### config.mk
export PLATFORM = asap7
export DESIGN_NAME = arb8_rr_ctrl_flat
export DESIGN_NICKNAME = d
export VERILOG_FILES = /design/src/rtl/arb8_rr_ctrl_if.sv /design/src/rtl/arb8_rr_ctrl.sv /design/src/flat_wrapper.sv
export SDC_FILE = /design/constraint.sdc
export NUM_CORES = 1
export LEC_CHECK = 0
export BUFFER_PORTS_ARGS = -buffer_cell BUFx2_ASAP7_75t_R
export CAP_MARGIN = 20
export CORE_ASPECT_RATIO = 1.25
export CORE_MARGIN = 1
export CORE_UTILIZATION = 59
export CORNER = TC
export DETAILED_ROUTE_END_ITERATION = 10
export PLACE_DENSITY = 0.82
export SLEW_MARGIN = 20
export SYNTH_ARGS = -nofsm -noshare
export SYNTH_HDL_FRONTEND = slang
export SYNTH_SLANG_ARGS = --single-unit
export TNS_END_PERCENT = 1
### constraint.sdc
# times in ps, capacitances in fF
create_clock -name clk -period 530 [get_ports clk]
set_input_delay 79.5 -clock clk [delete_from_list [all_inputs] [get_ports clk]]
set_output_delay 79.5 -clock clk [all_outputs]
set_load 0.5 [all_outputs]
### src/rtl/arb8_rr_ctrl_if.sv
// Request/grant bundle between eight requesters and the round-robin arbiter.
// Protocol: req[i] is a level request held until gnt[i] is seen; gnt is one-hot or zero and
// stays set while req[i] stays high; dropping req[i] for one sampled edge releases the grant.
interface arb8_rr_ctrl_if;
  logic [7:0] req;
  logic [7:0] gnt;
  logic [2:0] gnt_id;
  logic       gnt_valid;

  modport master (output req, input gnt, gnt_id, gnt_valid);
  modport slave  (input req, output gnt, gnt_id, gnt_valid);
endinterface

### src/rtl/arb8_rr_ctrl.sv
// Eight-way round-robin arbiter with registered one-hot grant and binary index.
// Optional hold timeout (forced rotation after MAX_HOLD cycles) under ARB_HOLD_TIMEOUT_EN.
module arb8_rr_ctrl #(
  parameter int MAX_HOLD = 16
) (
  input  logic          clk,
  input  logic          rst_n,
  arb8_rr_ctrl_if.slave bus,
  output logic [0:0]    fsm_state
);

  localparam logic [0:0] IDLE  = 1'b0;
  localparam logic [0:0] GRANT = 1'b1;

  logic [0:0] state;
  logic [2:0] ptr;
  logic [2:0] own;
  logic [7:0] gnt_r;
  logic [2:0] gnt_id_r;

  logic [7:0] scan_req;
  logic       rotate;
  logic       keep;
  logic       win_found;
  logic [2:0] win_idx;

`ifdef ARB_HOLD_TIMEOUT_EN
  localparam logic [7:0] HOLD_MAX = 8'(MAX_HOLD);
  logic [7:0] hcnt;
`endif

  always_comb begin
    rotate   = 1'b0;
    scan_req = bus.req;
`ifdef ARB_HOLD_TIMEOUT_EN
    // Owner hit its limit while someone else waits: hide it from this one scan.
    if (state == GRANT && bus.req[own] && hcnt == HOLD_MAX &&
        (bus.req & ~(8'd1 << own)) != 8'd0) begin
      rotate   = 1'b1;
      scan_req = bus.req & ~(8'd1 << own);
    end
`endif
    keep      = (state == GRANT) && bus.req[own] && !rotate;
    win_found = 1'b0;
    win_idx   = ptr;
    for (int i = 0; i < 8; i++) begin
      if (!win_found && scan_req[ptr + 3'(i)]) begin
        win_found = 1'b1;
        win_idx   = ptr + 3'(i);
      end
    end
  end

  always_ff @(posedge clk or negedge rst_n) begin
    if (!rst_n) begin
      state    <= IDLE;
      ptr      <= 3'd0;
      own      <= 3'd0;
      gnt_r    <= 8'h00;
      gnt_id_r <= 3'd0;
`ifdef ARB_HOLD_TIMEOUT_EN
      hcnt     <= 8'd0;
`endif
    end else if (keep) begin
`ifdef ARB_HOLD_TIMEOUT_EN
      if (hcnt < HOLD_MAX) hcnt <= hcnt + 8'd1;
`endif
    end else if (win_found) begin
      // Covers first grant from IDLE, hand-off on release and forced rotation alike.
      state    <= GRANT;
      gnt_r    <= 8'd1 << win_idx;
      gnt_id_r <= win_idx;
      own      <= win_idx;
      ptr      <= win_idx + 3'd1;
`ifdef ARB_HOLD_TIMEOUT_EN
      hcnt     <= 8'd1;
`endif
    end else begin
      state <= IDLE;
      gnt_r <= 8'h00;
    end
  end

  assign bus.gnt       = gnt_r;
  assign bus.gnt_id    = gnt_id_r;
  assign bus.gnt_valid = |gnt_r;
  assign fsm_state     = state;

endmodule

### src/flat_wrapper.sv
// flat-port wrapper written by rule: the top's interface ports become plain ports
module arb8_rr_ctrl_flat 
#(
  parameter int MAX_HOLD = 16
)
  (clk, rst_n, fsm_state, bus_req, bus_gnt, bus_gnt_id, bus_gnt_valid);
  arb8_rr_ctrl_if bus_i ();
  input  logic clk;
  input  logic rst_n;
  output logic [0:0] fsm_state;
  input wire logic [$bits(bus_i.req)-1:0] bus_req;
  output wire logic [$bits(bus_i.gnt)-1:0] bus_gnt;
  output wire logic [$bits(bus_i.gnt_id)-1:0] bus_gnt_id;
  output wire logic [$bits(bus_i.gnt_valid)-1:0] bus_gnt_valid;
  assign bus_i.req = bus_req;
  assign bus_gnt = bus_i.gnt;
  assign bus_gnt_id = bus_i.gnt_id;
  assign bus_gnt_valid = bus_i.gnt_valid;
  arb8_rr_ctrl #(.MAX_HOLD(MAX_HOLD)) u_core (.clk(clk), .rst_n(rst_n), .bus(bus_i), .fsm_state(fsm_state));
endmodule
Yosys cells after proc, flatten, opt, wreduce, memory -nomap -nowiden
Index checks and enable logic that the tools add are counted.
Storage, ports and cells
  register bits after elaboration: 15
Cells by class
  reduce and logical (&&, ||, !) cells: 17
  magnitude comparators: 9
  shift-type cells: 1
  add/subtract/negate cells: 8
  bitwise operators: 1
  muxes and demuxes: 35
Operators by type and width (count)
  $lt A3 B4 Y1 const B: 9
  $bmux W1 S3: 9
  $mux W3: 7
  $mux W1: 18
  $add A3 B3 Y3 const B: 4
  $logic_and A1 B1 Y1: 8
  $mux W8: 1
  $reduce_or A8 Y1: 1
  $shl A1 B3 Y8 const A: 1
  $logic_not A1 Y1: 7
  $add A3 B1 Y3 const B: 2
  $add A3 B2 Y3 const B: 2
  $reduce_and A2 Y1: 1
  $not A1 Y1: 1

Logic depth before layout (Yosys ltp)
Gate-level depths: netlist of run 1.
  word-level depth: 26
  gate-level depth with buffers: 11
  gate-level depth less buffers: 9

Worst setup path before layout of run 1
Ideal clock, no wire load.
  path type: register to register
  start point: reg u_core.ptr[1]
  end point: reg u_core.gnt_r[2] (netlist: u_core.bus.gnt[2])
  path buffers: 1
  required time: 507.3 ps
  setup slack: 125.7 ps
  data arrival time: 381.5 ps
  cell stages (with the launch flop): 11
  path through: DFFASRHQNx1 -> BUFx6f -> INVx1 -> AO21x1 -> AOI211x1 -> OA211x2 -> AND5x1 -> OA21x2 -> OR4x2 -> NAND2x1 -> AO32x1
On the way
  word-level cells in the longest chain between the ends: 26
  elaborated cells between the ends (all ways): 54
Ends and longest elaborated chain
  start, declared: line arb8_rr_ctrl.sv:16  | logic [2:0] ptr;
  start signal, assigned: line arb8_rr_ctrl.sv:74  | ptr <= win_idx + 3'd1;
  branches (longest 25 deep; another with $add A3 B1 Y3)
  $mux W8 (*): line arb8_rr_ctrl.sv:68  | end else if (win_found) begin
  end signal, assigned: line arb8_rr_ctrl.sv:71  | gnt_r <= 8'd1 << win_idx;
  end, declared: line arb8_rr_ctrl.sv:18  | logic [7:0] gnt_r;
Every way passes the cells marked *. The select of a mux whose other input is x is not followed.
A chain may end at the register's enable or synchronous reset.

Final worst setup path of run 1
  start point: reg u_core.ptr[0]
  end point: reg u_core.gnt_r[1] (netlist: u_core.bus.gnt[1])
Same word-level chain as after synthesis.

==> results of run 1 <==
metrics by stage:
step                instance area, sq um  setup WS (ps)  utilization (%)  hold WS (ps)  std cells
detailed placement                  28.9           85.5             68.1          72.5        295
global route                        29.2           63.5             68.8          33.1        299
floorplan                           26.3            126                -          58.3        225
CTS                                 29.2           81.6             68.8          34.2        299
finish                              29.2           76.7             68.8          33.4        299
global placement                    28.9           86.1             68.1          71.7        295
worst max-delay path: cells and delay by family, from the launching register on:
family / cells / cell delay, ps
buffers and inverters: 2 / 65
AOI/OAI and AO/OA: 4 / 115
and+or+nand+nor: 4 / 158
DFF: 1 / 92
worst paths after layout:
check | start | end | cells after the start
max reg2reg | u_core.ptr[0] | u_core.bus.gnt[1] | 10
min | rst_n | u_core.fsm_state | 1
min reg2reg | u_core.bus.gnt[3] | u_core.bus.gnt[3] | 2
max | u_core.ptr[0] | u_core.bus.gnt[1] | 10
min in group clk | u_core.bus.gnt[3] | u_core.bus.gnt[3] | 2
max in group asynchronous | rst_n | u_core.bus.gnt[1] | 1
cells in the final DEF, fill, tap and decap left out, drive strengths merged, types with 4 or more instances in the layout:
| master | count |
|---|---|
| AO32 | 9 |
| INV | 24 |
| AND4 | 12 |
| TIEHI | 15 |
| AO221 | 4 |
| AOI221 | 4 |
| AO21 | 10 |
| AOI211 | 5 |
| OA21 | 7 |
| AO22 | 4 |
| DFFASRHQN | 15 |
| AND2 | 24 |
| OR3 | 7 |
| AND5 | 4 |
| NAND2 | 25 |
| BUF | 29 |
| OA211 | 13 |
| AND3 | 6 |
| NOR2 | 6 |
synth_stat cells:
master,n
AND2x2,24
AND3x1,6
AND4x1,11
AND4x2,1
AND5x1,4
AO211x2,1
AO21x1,10
AO221x1,4
AO22x1,4
AO31x2,2
AO32x1,9
AOI211x1,5
AOI21x1,3
AOI221x1,4
BUFx2,4
BUFx3,4
BUFx6f,2
DFFASRHQNx1,15
INVx1,22
INVx2,1
NAND2x1,25
NAND3x1,1
NOR2x1,6
NOR3x1,2
OA211x2,13
OA21x2,7
OA22x2,1
OA31x2,2
OAI21x1,3
OAI22x1,2
OR2x2,1
OR3x1,7
OR4x1,1
OR4x2,1
TIEHIx1,1
XNOR2x2,1
XOR2x2,1
state kept, by name, indices dropped and copies added (netlist names):
register	flops
u_core.bus.gnt	8
u_core.ptr	3
u_core.fsm_state	1
u_core.own	3
routing by layer:
layer  vias to the layer above  share of wire [%]  global-route usage (%)
M6                           0                  0                       0
M2                        1185                 30                    15.9
M5                           0                2.6                    2.46
M1                         841                  -                       -
M4                          17                7.1                   0.994
M3                         118                 60                    23.5
M7                           -                  0                       0
layout make-up:
cell class              count  area (sq um)  share of cell area (%)
clock buffers               3         0.219                   0.748
inverters                  23          1.02                    3.49
repair buffers             26          2.01                    6.88
flip-flops and latches     15          5.69                    19.4
multi-input cells         162          18.0                    61.5
tie cells                  15         0.656                    2.24
clock inverters             1        0.0875                   0.299
well taps                  54          1.57                    5.38
kinds of logic after synthesis:
| kind of cell | Yosys count |
|---|---|
| buf+inv | 33 |
| compound gates | 70 |
| flops | 15 |
| simple gates | 90 |
| xor+xnor | 2 |
| other cells | 1 |
==> flow_summary_export.csv, run 1 <==
group,metric,value,unit
global_route,gr-usage-all-layers,9.11,%
finish,antennaDiodeCount,0,
clock_tree,cts-root-buf,"BUFx2",
clock_tree,cts.repair.resized,0,
sta,worst_pin_slew,97.8,ps
clock_tree,cts_max_path_buffers,2,
clock_tree,cts_setup_buffers,0,
synth,synth_comb_area_leader,"compound AO/OA/AOI/OAI gates",
floorplanning,start_util,60.4,%
global_route,grt_pass1_vias,2002,
sta,finalHoldViolations,0,
clock_tree,cts_tree,"built",
synth,synthAdderAreaFrac,0,%
route,wl_m3,321,um
finish,area_growth,13.9,%
clock_tree,numCtsBuffers,3,
clock_tree,clk_pin_slew,30,ps
route,ant_nets,0,
sta,post-route-period-util,85.5,%
global_route,grt_max_degree,29,
critical_path,ff2ff_setup_slack,77,ps
critical_path,cp.required,555,ps
floorplanning,io_pins,23,
sta,maxSlewViolCount,0,
sta,slew_headroom,69.5,%
outcome,status,"completed",
critical_path,crit_chain,"INVx2 > BUFx3 > AND2x2 > AOI221x1 > AND4x1 > AND5x1 > OAI21x1 > AO21x1 > NAND2x1 > AO32x1",
route,viasPerCell,7.23,
floorplanning,die_h,9.38,um
synth,synth_compound_area_share,35.9,%
route,wl_m2,162,um
critical_path,critical-path-max-stage-delay,92,ps
sta,setup_viol,0,
finish,drive_gt1_share,35.1,%
placement,placement.io_buffers,22,
clock_tree,clkLatencyLatePin,44,ps
critical_path,setup.worst_path.end_class,"flip-flop",
finish,final_nets,256,
placement,dp_hpwl,454,um
synth,yosysSeqAreaShare,22.1,%
worst_hold_path,min_path_type,"in2async",
synth,syn-mean-instance-area,0.122,sq um
synth,ys_types,37,
sta,rsz0062_at_grt,"false",
route,via_count,2161,
critical_path,cp_slowest_cell,"DFFASRHQNx1",
floorplanning,die_area,74.1,sq um
synth,syn_inst,211,
critical_path,critPathKind,"reg2reg",
global_route,grt-ovfl-total,0,
route,m4_length,38,um
synth,synth_xor_area_share,1.25,%
clock_tree,cts_hold_buf,0,
route,first_iter_violations,27,
synth,synthSimpleGateAreaFrac,32.9,%
clock_tree,cts.sinks,15,
global_route,grt_pass1_wl,865,um
placement,place.gp.congestion,0.511,
floorplanning,placementRows,27,
clock_tree,h-tree-depth,1,
sta,clock_skew,5.21,ps
synth,yosysTopAreaCell,"DFFASRHQNx1",
sta,fmax,2210,MHz
floorplanning,coreArea,42.5,sq um
floorplanning,die_w,7.90,um
route,wirelength,537,um
route,drc_errors,0,
route,dr.pass1.iters,2,
synth,synthTopCellsByArea,"DFFASRHQNx1 22%, NAND2x1 8.5%, AND2x2 8.2%",
flow_run,drv_cap,0,
route,wire_per_inst,1.80,um
finish,nFillCells,262,
synth,netlist_area,25.7,sq um
sta,post-route-min-period,453,ps
critical_path,worst_ep_arrival_time,479,ps
synth,yosys_warnings,1,
critical_path,critPathMaxFanout,8,
synth,ys_ff_latch,15,
sta,tns,0,ps
synth,synth_top_area_share,22.1,%
critical_path,cp-start-kind,"flip-flop",
Power of run 1 is not shown: default switching activity piles up to over one toggle a cycle in this logic, so the estimate is an artifact.
==> run 2, diff against run 1 <==
==> constraint.sdc (replaced) <==
# times in ps, capacitances in fF
create_clock -name clk -period 520 [get_ports clk]
set_input_delay 78 -clock clk [delete_from_list [all_inputs] [get_ports clk]]
set_output_delay 78 -clock clk [all_outputs]
set_load 0.5 [all_outputs]
==> run 2 against run 1 <==
- flip-flop and latch count is the same
- count of clock-buffer cells in the layout grew 1
- first-iteration DRC count grew 33%
- non-clock buffer count is the same
- die area is the same
- global-route usage grew 0.072 points
- final cell count is the same
- utilization grew 0.14 points
- setup slack lost 7.9 ps
- critical endpoint is now u_core.bus.gnt[6]
==> flow_summary_export.csv, run 2 (synthesis gave the netlist of run 1 again) <==
group,metric,value,unit
outcome,status,"completed",
critical_path,crit_family,"compound AO/OA/AOI/OAI gates",
clock_tree,clkLatencyLatePin,44,ps
finish,multi_input_area,18.0,sq um
clock_tree,h-tree-depth,1,
critical_path,startpoint,"u_core.ptr[1]",
global_route,grt_pass1_wl,865,um
critical_path,critical-path-max-stage-delay,70,ps
flow_run,drv_cap,0,
sta,post-route-period-util,86.8,%
critical_path,reg2reg_from,"u_core.ptr[1]",
finish,nFillCells,261,
sta,slew_headroom,68.6,%
clock_tree,clk_pin_slew,27,ps
critical_path,crit_chain,"BUFx3 > AND2x2 > AO21x1 > AO221x1 > OA211x2 > AND5x1 > OA21x2 > OR4x2 > NAND2x1 > AO32x1",
critical_path,setup.worst_path.end_class,"flip-flop",
finish,drive_gt1_share,35.1,%
floorplanning,start_util,60.4,%
clock_tree,cts-root-buf,"BUFx2",
finish,final_cell_area,29.3,sq um
floorplanning,die_area,74.1,sq um
route,via_count,2122,
clock_tree,cts_max_path_buffers,2,
global_route,grt_most_used_layer,"M3",
route,dr.pass1.iters,4,
critical_path,cp.required,545,ps
critical_path,critPathMaxFanout,18,
clock_tree,cts.sinks,15,
finish,final_nets,256,
placement,placement.io_buffers,22,
finish,layout_common_cells,"25 x NAND2x1, 25 x BUFx2, 24 x AND2x2, 22 x INVx1",
finish,area_growth,14.1,%
critical_path,ff2ff_setup_slack,69,ps
route,viasPerCell,7.10,
route,ant_nets,0,
finish,largest_register_ffs,8,
critical_path,critPathKind,"reg2reg",
route,wirelength,532,um
worst_hold_path,min_path_type,"in2async",
finish,antennaDiodeCount,0,
route,wire_per_inst,1.78,um
critical_path,rr_worst_depth,10,
placement,place_area,28.9,sq um
clock_tree,cts_hold_buf,0,
placement,place.gp.congestion,0.517,
route,first_iter_violations,36,
global_route,grt_pass1_vias,1974,
critical_path,worst_ep_arrival_time,476,ps
finish,layout.area.seq,5.69,sq um
sta,rsz0062_at_grt,"false",
floorplanning,die_h,9.38,um
route,drc_errors,0,
global_route,use_m2,17.2,%
critical_path,cp_slowest_cell,"DFFASRHQNx1",
clock_tree,cts_tree,"built",
clock_tree,numCtsBuffers,3,
clock_tree,cts_setup_buffers,0,
sta,finalHoldViolations,0,
clock_tree,cts.repair.resized,0,
critical_path,crit_buf_inv,1,
sta,fmax,2220,MHz
critical_path,r2r-end,"u_core.bus.gnt[6]",
global_route,m4_usage,1.05,%
global_route,grt-ovfl-total,0,
critical_path,cp-start-kind,"flip-flop",
global_route,grt_max_degree,19,
sta,tns,0,ps
sta,holdWs,32.9,ps
sta,clock_skew,4.08,ps
global_route,use_m3,21.8,%
sta,maxSlewViolCount,0,
floorplanning,die_w,7.90,um
sta,worst_pin_slew,100,ps
global_route,gr-usage-all-layers,9.18,%
sta,setup_viol,0,
floorplanning,coreArea,42.5,sq um
sta,post-route-min-period,451,ps
placement,dp_hpwl,442,um
floorplanning,placementRows,27,
finish,final_util,68.9,%
floorplanning,io_pins,23,
-- run 2: changes by cell type in the layout (fill, tap and decap cells not counted), sizes merged --
cell,delta
BUF,+1
INV,-1
-- run 2: worst register-to-register path: stages (launching register included) --
cell and delay [ps]:
DFFASRHQNx1 70, BUFx3 40, AND2x2 30, AO21x1 33, AO221x1 50, OA211x2 39, AND5x1 28, OA21x2 25
OR4x2 53, NAND2x1 31, AO32x1 34
-- run 2: cell type report --
class / instances / area share (%)
multi-input cells: 162 / 61.4
flip-flops and latches: 15 / 19.4
repair buffers: 26 / 6.67
well taps: 54 / 5.37
inverters: 23 / 3.48
tie cells: 15 / 2.24
clock buffers: 4 / 1.44
-- run 2: worst max path at each step --
stage,end,depth (start not counted),slack [ps]
2_1_floorplan,u_core.bus.gnt[2],10,116
3_3_place_gp,u_core.bus.gnt[6],10,79
3_5_place_dp,u_core.bus.gnt[3],10,75
4_1_cts,u_core.bus.gnt[6],10,72
5_1_grt,u_core.bus.gnt[0],9,56
6_report,u_core.bus.gnt[6],10,69
-- run 2: stage by stage --
step | instances | setup slack [ps]
2_1_floorplan | 225 | 116
3_3_place_gp | 295 | 78.9
3_5_place_dp | 295 | 75.4
4_1_cts | 299 | 71.7
5_1_grt | 299 | 55.9
6_report | 299 | 68.7
-- run 2: per-layer routing --
layer / routed length [um] / up-vias
M4: 40 / 22
M6: 0 / 0
M7: 0 / -
M2: 162 / 1155
M1: - / 841
M3: 307 / 102
M5: 21 / 2
Power of run 2 is left out for the same reason.
==> run 3, diff against run 2 <==
--- a/config.mk
+++ b/config.mk
@@ -7,12 +7,16 @@
 export LEC_CHECK = 0
 export BUFFER_PORTS_ARGS = -buffer_cell BUFx2_ASAP7_75t_R
 export CAP_MARGIN = 20
+export CELL_PAD_IN_SITES_DETAIL_PLACEMENT = 2
+export CELL_PAD_IN_SITES_GLOBAL_PLACEMENT = 2
 export CORE_ASPECT_RATIO = 1.25
 export CORE_MARGIN = 1
-export CORE_UTILIZATION = 59
+export CORE_UTILIZATION = 38
 export CORNER = TC
 export DETAILED_ROUTE_END_ITERATION = 10
-export PLACE_DENSITY = 0.82
+export GPL_ROUTABILITY_DRIVEN = 0
+export PLACE_DENSITY_LB_ADDON = 0.1
+export SETUP_SLACK_MARGIN = 2.0
 export SLEW_MARGIN = 20
 export SYNTH_ARGS = -nofsm -noshare
 export SYNTH_HDL_FRONTEND = slang
==> run 3 against run 2 <==
- non-clock buffer count is 1 lower
- clock skew hardly changed
- worst hold slack worse by 0.48 ps
- die area is 41% higher
- maximum frequency is 5.0% lower
- final area is 0.90% higher
- setup slack worse by 24 ps
- first-iteration DRC count is 25% lower
==> flow_summary_export.csv, run 3 (synthesis gave the netlist of run 1 again) <==
group,metric,value,unit
outcome,status,"completed",
sta,maxSlewViolCount,0,
clock_tree,clkLatencyLatePin,45,ps
clock_tree,cts.sinks,15,
clock_tree,clk_pin_slew,29,ps
clock_tree,h-tree-depth,1,
finish,final_util,45.5,%
route,ant_nets,0,
critical_path,crit_buf_inv,1,
placement,dp_cells,306,
clock_tree,cts_tree,"built",
critical_path,setup.worst_path.end_class,"flip-flop",
global_route,grt_pass1_vias,2013,
sta,finalHoldViolations,0,
global_route,grt_pass1_wl,1030,um
finish,nFillCells,456,
finish,antennaDiodeCount,0,
global_route,grt_max_degree,27,
clock_tree,cts_setup_buffers,0,
finish,largest_register_ffs,8,
finish,drive_gt1_share,34.8,%
route,viasPerCell,6.83,
floorplanning,die_w,9.35,um
sta,slew_headroom,68.6,%
route,m4_length,18,um
sta,post-route-period-util,91.4,%
placement,dp_hpwl,540,um
sta,setup_viol,0,
route,wl_m3,388,um
floorplanning,io_pins,23,
floorplanning,die_h,11.2,um
route,via_count,2116,
finish,layout_common_cells,"25 x NAND2x1, 25 x BUFx2, 24 x AND2x2, 22 x INVx1",
route,dr.pass1.iters,3,
critical_path,critPathMaxFanout,26,
route,wire_per_inst,2.11,um
floorplanning,die_area,105,sq um
critical_path,cp.required,547,ps
critical_path,critPathKind,"reg2reg",
floorplanning,start_util,39.5,%
sta,fmax,2100,MHz
finish,area_growth,15.2,%
sta,worst_pin_slew,100,ps
route,drc_errors,0,
route,wl_m2,234,um
clock_tree,cts_max_path_buffers,2,
critical_path,critical-path-max-stage-delay,71,ps
flow_run,drv_cap,0,
sta,tns,0,ps
critical_path,crit_chain,"BUFx3 > AND2x2 > AO21x1 > AOI211x1 > OA211x2 > AND5x1 > OA21x2 > OR4x2 > NAND2x1 > AO32x1",
finish,final_nets,255,
critical_path,cp-start-kind,"flip-flop",
clock_tree,cts_hold_buf,0,
global_route,grt-ovfl-total,0,
sta,clock_skew,4.09,ps
critical_path,crit_family,"compound AO/OA/AOI/OAI gates",
global_route,gr-usage-all-layers,7.80,%
clock_tree,cts-root-buf,"BUFx2",
sta,rsz0062_at_grt,"false",
clock_tree,numCtsBuffers,3,
critical_path,cp_slowest_cell,"DFFASRHQNx1",
route,wirelength,655,um
critical_path,worst_ep_arrival_time,502,ps
floorplanning,placementRows,33,
worst_hold_path,min_path_type,"in2async",
route,first_iter_violations,27,
clock_tree,cts.repair.resized,0,
floorplanning,coreArea,65.0,sq um
sta,post-route-min-period,475,ps
finish,finalNonFillerCells,310,
placement,placement.io_buffers,22,
-- run 3: cell count changes in the layout (fill, tap and decap cells not counted), sizes merged --
cell	change
BUF	-1
-- run 3: final cells by class --
cell class,count,area [sq um],share of cell area (%)
Tap cell,66,1.92,6.51
Multi-Input combinational cell,162,18.0,60.8
Clock buffer,4,0.423,1.43
Sequential cell,15,5.69,19.2
Tie cell,15,0.656,2.22
Inverter,23,1.02,3.45
Timing Repair Buffer,25,1.87,6.31
-- run 3: stage by stage --
step / hold WS, ps / setup WS, ps / area (sq um)
3_5_place_dp: 73.2 / 50.9 / 29.1
2_1_floorplan: 56.8 / 116 / 26.3
4_1_cts: 33.8 / 46.8 / 29.6
3_3_place_gp: 72.3 / 55.4 / 29.1
5_1_grt: 33.0 / 24.3 / 29.6
6_report: 32.5 / 44.8 / 29.6
-- run 3: routing by layer --
metal	up-vias	GRT usage, %	share of wire, %
M6	0	0	0
M4	16	0.821	2.7
M1	839	-	-
M2	1203	15.2	36
M5	0	1.72	2.1
M7	-	0	0
M3	58	19.3	59
-- run 3: path summary, 6_finish.rpt --
| check | startpoint | endpoint | slack, ps | depth (start not counted) |
|---|---|---|---|---|
| worst max-delay path | u_core.ptr[1] | u_core.bus.gnt[2] | 45 | 10 |
| worst min-delay path | rst_n | u_core.own[0] | 32 | 1 |
| worst max register to register | u_core.ptr[1] | u_core.bus.gnt[2] | 45 | 10 |
| worst min register to register | u_core.bus.gnt[3] | u_core.bus.gnt[3] | 72 | 2 |
| max in group asynchronous | rst_n | u_core.bus.gnt[6] | 466 | 1 |
| min in group clk | u_core.bus.gnt[3] | u_core.bus.gnt[3] | 72 | 2 |
-- run 3: worst reg2reg max path: stages (launching register included) --
cell and delay (ps):
DFFASRHQNx1 71, BUFx3 50, AND2x2 32, AO21x1 33, AOI211x1 46, OA211x2 56
AND5x1 27, OA21x2 25, OR4x2 53, NAND2x1 32, AO32x1 34
Power of run 3 is left out for the same reason.
